--- src/rtl/snow_pkg.sv ---
// Shared definitions for the 4-bit SNOW-style FSM: state encoding, INIT length and S-box table.
package snow_pkg;

  typedef enum logic [1:0] {
    ST_IDLE = 2'd0,
    ST_INIT = 2'd1,
    ST_RUN  = 2'd2
  } state_t;

  localparam int INIT_CYCLES_DEF = 32;

  // Packed table: element [i] is SBOX(i); the literal lists index 15 first.
  localparam logic [15:0][3:0] SBOX_TABLE = {
    4'h2, 4'h1, 4'h7, 4'h4, 4'h8, 4'hF, 4'hE, 4'h3,
    4'hD, 4'hA, 4'h0, 4'h9, 4'hB, 4'h6, 4'h5, 4'hC
  };

endpackage

--- src/rtl/snow_sbox4.sv ---
// Purely combinational 4-bit S-box lookup.
module snow_sbox4
  import snow_pkg::*;
(
  input  logic [3:0] a_i,
  output logic [3:0] y_o
);

  assign y_o = SBOX_TABLE[a_i];

endmodule

--- src/rtl/snow_fsm_4.sv ---
// Control FSM and R1/R2 nonlinear mixer of a 16-stage 4-bit SNOW-style keystream generator.
module snow_fsm_4
  import snow_pkg::*;
#(
  parameter int INIT_CYCLES = INIT_CYCLES_DEF
) (
  input  logic       clk,
  input  logic       reset,
  input  logic       start,
  input  logic       stop,
  input  logic [3:0] s0,
  input  logic [3:0] s5,
  input  logic [3:0] s15,
  input  logic       ks_ready,
  output logic       lfsr_enable,
  output logic       init_mode,
  output logic [3:0] fb_mix,
  output logic [3:0] ks_data,
  output logic       ks_valid,
  output logic       busy
);

  localparam int CNT_W = (INIT_CYCLES > 1) ? $clog2(INIT_CYCLES) : 1;
  localparam logic [CNT_W-1:0] CNT_LAST = CNT_W'(INIT_CYCLES - 1);

  state_t           state_q, state_d;
  logic [3:0]       r1_q, r1_d;
  logic [3:0]       r2_q, r2_d;
  logic [CNT_W-1:0] cnt_q, cnt_d;
  logic [3:0]       ks_data_q, ks_data_d;
  logic             ks_valid_q, ks_valid_d;

  logic [3:0] f_w;
  logic [3:0] z_w;
  logic [3:0] sbox_r1_w;
  logic       en_w;

  snow_sbox4 u_sbox (
    .a_i (r1_q),
    .y_o (sbox_r1_w)
  );

  assign f_w = (s15 + r1_q) ^ r2_q;
  assign z_w = f_w ^ s0;

  // stop suppresses the shift in the cycle it is seen.
  always_comb begin
    en_w = 1'b0;
    if (!stop) begin
      unique case (state_q)
        ST_INIT: en_w = 1'b1;
        ST_RUN:  en_w = !ks_valid_q || ks_ready;
        default: en_w = 1'b0;
      endcase
    end
  end

  always_comb begin
    state_d    = state_q;
    r1_d       = r1_q;
    r2_d       = r2_q;
    cnt_d      = cnt_q;
    ks_data_d  = ks_data_q;
    ks_valid_d = ks_valid_q;
    unique case (state_q)
      ST_IDLE: begin
        if (start && !stop) begin
          state_d = ST_INIT;
          r1_d    = 4'h0;
          r2_d    = 4'h0;
          cnt_d   = '0;
        end
      end
      ST_INIT: begin
        if (stop) begin
          state_d    = ST_IDLE;
          ks_valid_d = 1'b0;
        end else begin
          r1_d  = r2_q + s5;
          r2_d  = sbox_r1_w;
          cnt_d = cnt_q + 1'b1;
          if (cnt_q == CNT_LAST) state_d = ST_RUN;
        end
      end
      ST_RUN: begin
        if (stop) begin
          state_d    = ST_IDLE;
          ks_valid_d = 1'b0;
        end else if (en_w) begin
          ks_data_d  = z_w;
          ks_valid_d = 1'b1;
          r1_d       = r2_q + s5;
          r2_d       = sbox_r1_w;
        end
      end
      default: state_d = ST_IDLE;
    endcase
  end

  always_ff @(posedge clk) begin
    if (reset) begin
      state_q    <= ST_IDLE;
      r1_q       <= 4'h0;
      r2_q       <= 4'h0;
      cnt_q      <= '0;
      ks_data_q  <= 4'h0;
      ks_valid_q <= 1'b0;
    end else begin
      state_q    <= state_d;
      r1_q       <= r1_d;
      r2_q       <= r2_d;
      cnt_q      <= cnt_d;
      ks_data_q  <= ks_data_d;
      ks_valid_q <= ks_valid_d;
    end
  end

  assign lfsr_enable = en_w;
  assign init_mode   = (state_q == ST_INIT);
  assign busy        = (state_q != ST_IDLE);
  assign fb_mix      = f_w;
  assign ks_data     = ks_data_q;
  assign ks_valid    = ks_valid_q;

endmodule

--- config.mk ---
export PLATFORM = ihp-sg13g2
export DESIGN_NAME = snow_fsm_4
export DESIGN_NICKNAME = d
export VERILOG_FILES = /design/src/rtl/snow_pkg.sv /design/src/rtl/snow_sbox4.sv /design/src/rtl/snow_fsm_4.sv
export SDC_FILE = /design/constraint.sdc
export NUM_CORES = 1
export LEC_CHECK = 0
export BUFFER_PORTS_ARGS = -buffer_cell sg13g2_buf_2
export CORE_MARGIN = 20
export CORE_UTILIZATION = 45
export DETAILED_ROUTE_END_ITERATION = 16
export PLACE_DENSITY = 0.67
export SLEW_MARGIN = 20
export SYNTH_ARGS = -nofsm -noshare
export SYNTH_HDL_FRONTEND = slang
export SYNTH_SLANG_ARGS = --single-unit
--- constraint.sdc ---
create_clock -name clk -period 2.8 [get_ports clk]
set_clock_uncertainty 0.1 [all_clocks]
set_input_delay 0.28 -clock clk [delete_from_list [all_inputs] [get_ports clk]]
set_output_delay 0.28 -clock clk [all_outputs]
set_load 0.01 [all_outputs]
==> results.py, run 1 <==
metrics = {
    "setup_path": {
        "worst-endpoint-arrival_ps": 1620,
        "cp_slowest_stage_delay_ps": 260,
        "critical_path.slowest_cell": "dfrbpq_1",
        "worstSetupPathDepth": 7,
        "critical_path_buf_inv_count": 1,
        "reg2reg_depth": 7,
        "cp.required_ps": 2760,
        "critical_path_peak_fanout": 6,
        "critical_path.startpoint_type": "flip-flop",
        "crit_type": "flip-flop to flip-flop",
        "worstPathCellList": "xor2_1 > nand3_1 > or3_1 > o21ai_1 > buf_1 > mux2_1 > a22oi_1",
        "kind_of_cell_adding_the_most_delay_to_the_critical_path": "simple AND/OR/NAND/NOR gates",
        "setup.worst_path.end_class": "flip-flop",
    },
    "route": {
        "drt_first_iter_violations": 40,
        "routed_wirelength_um": 5276,
        "drt_drc_violations_left": 0,
        "drt-pass1-iter-count": 4,
        "metal4_wirelength_um": 33,
        "avgRoutedWirePerCell_um": 21.27,
        "num_vias": 1385,
        "ant_nets": 0,
        "average_via_count_per_standard_cell": 5.585,
        "metal3RoutedLength_um": 2461,
        "drt-metal2-wl_um": 2781,
    },
    "logic_synthesis": {
        "synthCells": 192,
        "ys_warn_count": 1,
        "post_synth_num_cell_types": 30,
        "synthesis.area_per_instance_sq_um": 14.78,
        "synth_ff_type": "dfrbpq_1",
        "yosys.cell_count.top_type": "dfrbpq_1",
        "ys_top_cells_by_count": "24 x dfrbpq_1, 20 x nor2_1, 16 x nand2_1, 16 x o21ai_1, 15 x xnor2_1",
        "post_synth_main_area_contributors": "dfrbpq_1 41%, xnor2_1 7.7%, nor2_1 5.1%, o21ai_1 5.1%, a21oi_1 4.2%",
        "portion_of_the_post_synthesis_area_used_by_sequential_elements": 0.4144,
        "yosysTopAreaCell": "dfrbpq_1",
        "synthDominantCellAreaShare": 0.4144,
        "yosys_register_bits": 24,
        "post_synth_instance_area_sq_um": 2838,
    },
    "finish": {
        "layout.nets": 267,
        "final_core_utilization": 0.5536,
        "postLayoutCellArea_sq_um": 3315,
        "final.fill_count": 371,
        "flow.area_growth_from_synthesis_pct": 16.82,
        "drive_gt1_frac": 0.1452,
        "antenna-diode-count": 0,
    },
    "floorplan": {
        "placeableCoreArea_sq_um": 5988,
        "rows": 20,
        "top_level_ports": 29,
        "initial_core_util": 0.4739,
        "overall_die_area_sq_um": 14260,
        "dieWidth_um": 119.4,
        "fp.dieH_um": 119.4,
        "tapcell.inserted": 0,
    },
    "place": {
        "detailed_place_hpwl_um": 4315,
        "dpl-instance-area_sq_um": 3242,
        "place_congestion": 0.4847,
        "placement.io_buffers": 28,
    },
    "timing": {
        "slew_violations": 0,
        "max_slew.worst_pin.slew_ps": 311.7,
        "grt_setup_unrepaired": "no",
        "max_slew_margin": 0.8757,
        "fin_crit_sh": 0.5902,
        "highest_attainable_clock_frequency_mhz": 605.1,
        "timing.hold.ws_ps": 170.6,
        "timing.final.crit_period_ps": 1653,
        "setup_viol": 0,
        "post_route_setup_tns_ps": 0,
        "fanout_violations": 0,
        "timing.final.hold_violations": 0,
    },
    "global_routing": {
        "grt_pass1_vias": 1428,
        "grt_pass1_wl_um": 8517,
        "antenna_violations_before_repair": 0,
        "grt-ovfl-total": 0,
        "grt_use_total": 0.05303,
        "grt_max_degree": 9,
    },
    "power_and_ir_drop": {
        "pwr_density_cell_nw_per_um2": 203.0,
        "leakagePower_nw": 174.3,
        "vdd.ir_drop.worst_v": 0.001464,
    },
    "cts": {
        "number_of_buffers_inserted_for_hold_repair_after_clock_tree_synthesis": 0,
        "clk_pin_slew_ps": 50,
        "buffer_count_from_post_cts_setup_fixing": 0,
        "cts_htree_levels": 2,
        "cts.path.max_buffers": 2,
        "cts-buffers-inserted": 5,
        "clk_latency_ps": 190,
        "ctsRootBufferMaster": "buf_4",
        "sinks_on_the_clock_net": 24,
        "tritoncts": "built",
        "cts-resized-gates": 0,
    },
    "min_path": {
        "worstHoldPathType": "primary input to flip-flop",
        "hold-path-cell-count": 2,
    },
    "outcome": {
        "run_status": "complete, no violations",
    },
    "flow_run": {
        "maxCapViolCount": 0,
    },
}
[placed cells by master, fill, tap and decap left out, types with 4 or more instances in the layout]
master	netlist	layout
xnor2_1	15	15
and2_1	8	8
o21ai_1	16	16
or2_1	4	4
inv_1	6	6
buf_1	4	7
buf_2	1	28
nor2b_1	5	5
nand2_1	16	16
tiehi	1	24
nor2_1	20	20
a21oi_1	13	13
dfrbpq_1	24	24
nand3_1	13	13
buf_4	2	5
xor2_1	6	6
a22oi_1	10	10
[through the flow]
step | worst slack [ps] | power (mW) | instances
global placement | 1156 | 0.5397 | 243
global route | 1020 | 0.6953 | 248
detailed placement | 1111 | 0.5397 | 243
floorplan | 1405 | 0.5163 | 215
CTS | 1161 | 0.6782 | 248
finish | 1147 | 0.6730 | 248
[path summary, 6_finish.rpt]
| check | startpoint | endpoint | slack, ps |
|---|---|---|---|
| worst max-delay path | state_q[0] | sbox_r1_w[3] | 1150 |
| worst min-delay path | reset | r2_q[0] | 170 |
| worst max register to register | state_q[0] | sbox_r1_w[3] | 1150 |
| worst min register to register | sbox_r1_w[2] | r2_q[2] | 190 |
[layout make-up]
type,count,area [sq um],area share
Clock buffer,5,72.58,0.02189
Inverter,7,43.55,0.01314
Multi-Input combinational cell,153,1544,0.4658
Sequential cell,24,1176,0.3547
Tie cell,24,174.2,0.05255
Timing Repair Buffer,35,304.8,0.09195
[sequential cells by signal (all words and copies together) (netlist names)]
register / cells
cnt_q: 5
ks_data: 4
ks_valid: 1
r1_q: 4
r2_q: 4
sbox_r1_w: 4
state_q: 2
[worst register-to-register path, stage by stage, from the launching register on]
cell      delay [ps]
dfrbpq_1         260
xor2_1           260
nand3_1          130
or3_1            190
o21ai_1          150
buf_1            180
mux2_1           180
a22oi_1           80
[power by group]
group | internal, mW | switching, mW
sequential | 0.465 | 0.00285
combinational | 0.0276 | 0.0384
clock | 0.0659 | 0.0726
[layer usage]
layer,GRT usage,share of wire
Metal3,0.08704,0.47
Metal2,0.1306,0.53
Metal5,0,0
Metal4,0,0.0063
[cells by family after synthesis]
logic type	synth area share
multiplexers	0.01918
XOR/XNOR	0.1074
other	0.002558
AO/OA/AOI/OAI	0.1501
AND/OR/NAND/NOR	0.2673
flip-flops	0.4144
buffers and inverters	0.03901
Power figures use the tool's default switching activity.
==> inputs of run 2 (changes only) <==
clock period = 1.6 ns   (was 2.8 ns; I/O delays follow)
==> run 2 against run 1 <==
Net effect:
- critical endpoint unchanged
- final cell count up 7.7%
- critical path depth increased by 2
- hold slack got worse by 130 ps
- first-iteration DRC count rose by 110%
- cell area is 5.1% higher
- combinational power grew 89%
- die area is the same
==> results.py, run 2 (synthesized netlist as in run 1, its figures left out) <==
metrics = {
    "timing": {
        "timing.hold.ws_ps": 37.61,
        "max_slew.worst_pin.slew_ps": 230.5,
        "timing.final.crit_period_ps": 1518,
        "setup_viol": 0,
        "fanout_violations": 0,
        "grt_setup_unrepaired": "no",
        "post_route_setup_tns_ps": 0,
        "slew_violations": 0,
        "timing.final.hold_violations": 0,
        "max_slew_margin": 0.9081,
        "highest_attainable_clock_frequency_mhz": 658.6,
        "fin_crit_sh": 0.9490,
    },
    "setup_path": {
        "critical_path.reg2reg.endpoint": "sbox_r1_w[3]",
        "critical_path_peak_fanout": 4,
        "regToRegStartpoint": "state_q[1]",
        "worst-endpoint-arrival_ps": 1490,
        "cp.required_ps": 1570,
        "critical_path.startpoint_type": "flip-flop",
        "worst_setup_slack_for_register_to_register_paths_ps": 80,
        "reg2reg_depth": 9,
        "crit_type": "flip-flop to flip-flop",
        "setup.worst_path.end_class": "flip-flop",
    },
    "floorplan": {
        "tapcell.inserted": 0,
        "initial_core_util": 0.4739,
        "fp.dieH_um": 119.4,
        "overall_die_area_sq_um": 14260,
        "placeableCoreArea_sq_um": 5988,
        "top_level_ports": 29,
        "dieWidth_um": 119.4,
        "rows": 20,
    },
    "cts": {
        "clk_latency_ps": 200,
        "ctsRootBufferMaster": "buf_4",
        "cts.path.max_buffers": 2,
        "tritoncts": "built",
        "cts-buffers-inserted": 5,
        "cts_htree_levels": 2,
        "sinks_on_the_clock_net": 24,
        "clk_pin_slew_ps": 50,
    },
    "global_routing": {
        "antenna_violations_before_repair": 0,
        "grt_use_metal4": 0,
        "grt_pass1_vias": 1477,
        "grt-ovfl-total": 0,
        "grt_use_metal2": 0.1377,
        "grt_busiest_layer": "Metal2",
        "grt_pass1_wl_um": 8704,
        "grt_max_degree": 9,
        "grt_use_total": 0.05521,
        "globalRoutemetal3Util": 0.08932,
    },
    "min_path": {
        "hold_path.startpoint": "reset",
        "hold-path-cell-count": 2,
        "worst_hold_endpoint": "cnt_q[4]",
        "worstHoldPathType": "primary input to flip-flop",
    },
    "flow_run": {
        "maxCapViolCount": 0,
    },
    "route": {
        "ant_nets": 0,
        "num_vias": 1510,
        "drt-pass1-iter-count": 4,
        "average_via_count_per_standard_cell": 5.655,
        "routed_wirelength_um": 5590,
        "metal3RoutedLength_um": 2522,
        "drt_drc_violations_left": 0,
        "metal4_wirelength_um": 178,
        "avgRoutedWirePerCell_um": 20.94,
        "drt_first_iter_violations": 85,
        "drt-metal2-wl_um": 2889,
    },
    "outcome": {
        "run_status": "complete, no violations",
    },
    "place": {
        "detailed_place_hpwl_um": 4376,
        "place_congestion": 0.4786,
        "dp.cells": 249,
        "placement.io_buffers": 28,
    },
    "finish": {
        "layout.nets": 286,
        "most_common_library_cell_in_the_layout_ignoring_fill_and_taps": "buf_2",
        "instances_no_fill": 267,
        "registers.top_by_ff_count": "cnt_q",
        "final.fill_count": 343,
        "flow.area_growth_from_synthesis_pct": 22.83,
        "drive_gt1_frac": 0.1536,
        "final_core_utilization": 0.5821,
        "largest_register_ffs": 5,
        "antenna-diode-count": 0,
        "final_cell_mix": "29 x buf_2, 24 x tiehi, 24 x buf_1",
    },
    "power_and_ir_drop": {
        "vdd.ir_drop.worst_v": 0.002849,
        "pwr_density_cell_nw_per_um2": 342.2,
        "leakagePower_nw": 169.1,
    },
}
==> run 2: changes by cell type in the layout (fill, tap and decap cells not counted) <==
cell      change
buf_2         +1
buf_1        +17
buf_8         +1
nor4_1        -1
dfrbpq_1      -2
dfrbpq_2      +2
nor4_2        +1
==> run 2: repair_timing <==
action	in CTS	in global routing
endpoints found under the hold margin	0	0
hold buffers	0	0
setup buffers	2	11
gates resized for setup	0	4
setup endpoints to repair	2	4
pin swaps	1	4
==> run 2: critical path: stages, from the launching register on <==
cell	delay [ps]
dfrbpq_2	220
nor2b_2	140
a22oi_1	120
buf_1	100
or2_1	150
a22oi_1	160
buf_1	120
and3_1	120
mux2_1	100
a22oi_1	60
==> run 2: routing by layer <==
metal	share of wire	vias to the layer above
Metal3	0.45	35
Metal4	0.032	0
Metal1	-	807
Metal2	0.52	668
Metal5	0	-
==> run 2: worst max path at each step <==
stage,start,end,depth (start not counted)
after global placement,state_q[0],sbox_r1_w[3],7
after global routing,state_q[0],sbox_r1_w[0],9
after CTS,state_q[1],sbox_r1_w[0],8
after floorplan,state_q[1],sbox_r1_w[3],9
after detailed placement,state_q[0],sbox_r1_w[3],7
final,state_q[1],sbox_r1_w[3],9
==> run 2: area by class of cell <==
cell class / count / area (sq um) / area share
clock buffers: 5 / 72.58 / 0.02082
inverters: 7 / 43.55 / 0.01249
flip-flops and latches: 24 / 1179 / 0.3384
multi-input cells: 153 / 1555 / 0.4461
repair buffers: 54 / 460.9 / 0.1322
tie cells: 24 / 174.2 / 0.04997
==> run 2: power by group <==
group	total (mW)	internal (mW)	switching, mW
Combinational	0.125	0.0543	0.0702
Sequential	0.820	0.815	0.00498
Clock	0.248	0.115	0.133
Total	1.19	0.985	0.208
==> run 2: through the flow <==
stage               area (sq um)  worst slack [ps]  power (mW)
floorplan                   3005             204.8      0.9034
finish                      3485             81.53       1.193
CTS                         3389             31.15       1.194
global placement            3286             13.30      0.9462
global route                3485             5.754       1.232
detailed placement          3286            -21.09      0.9476
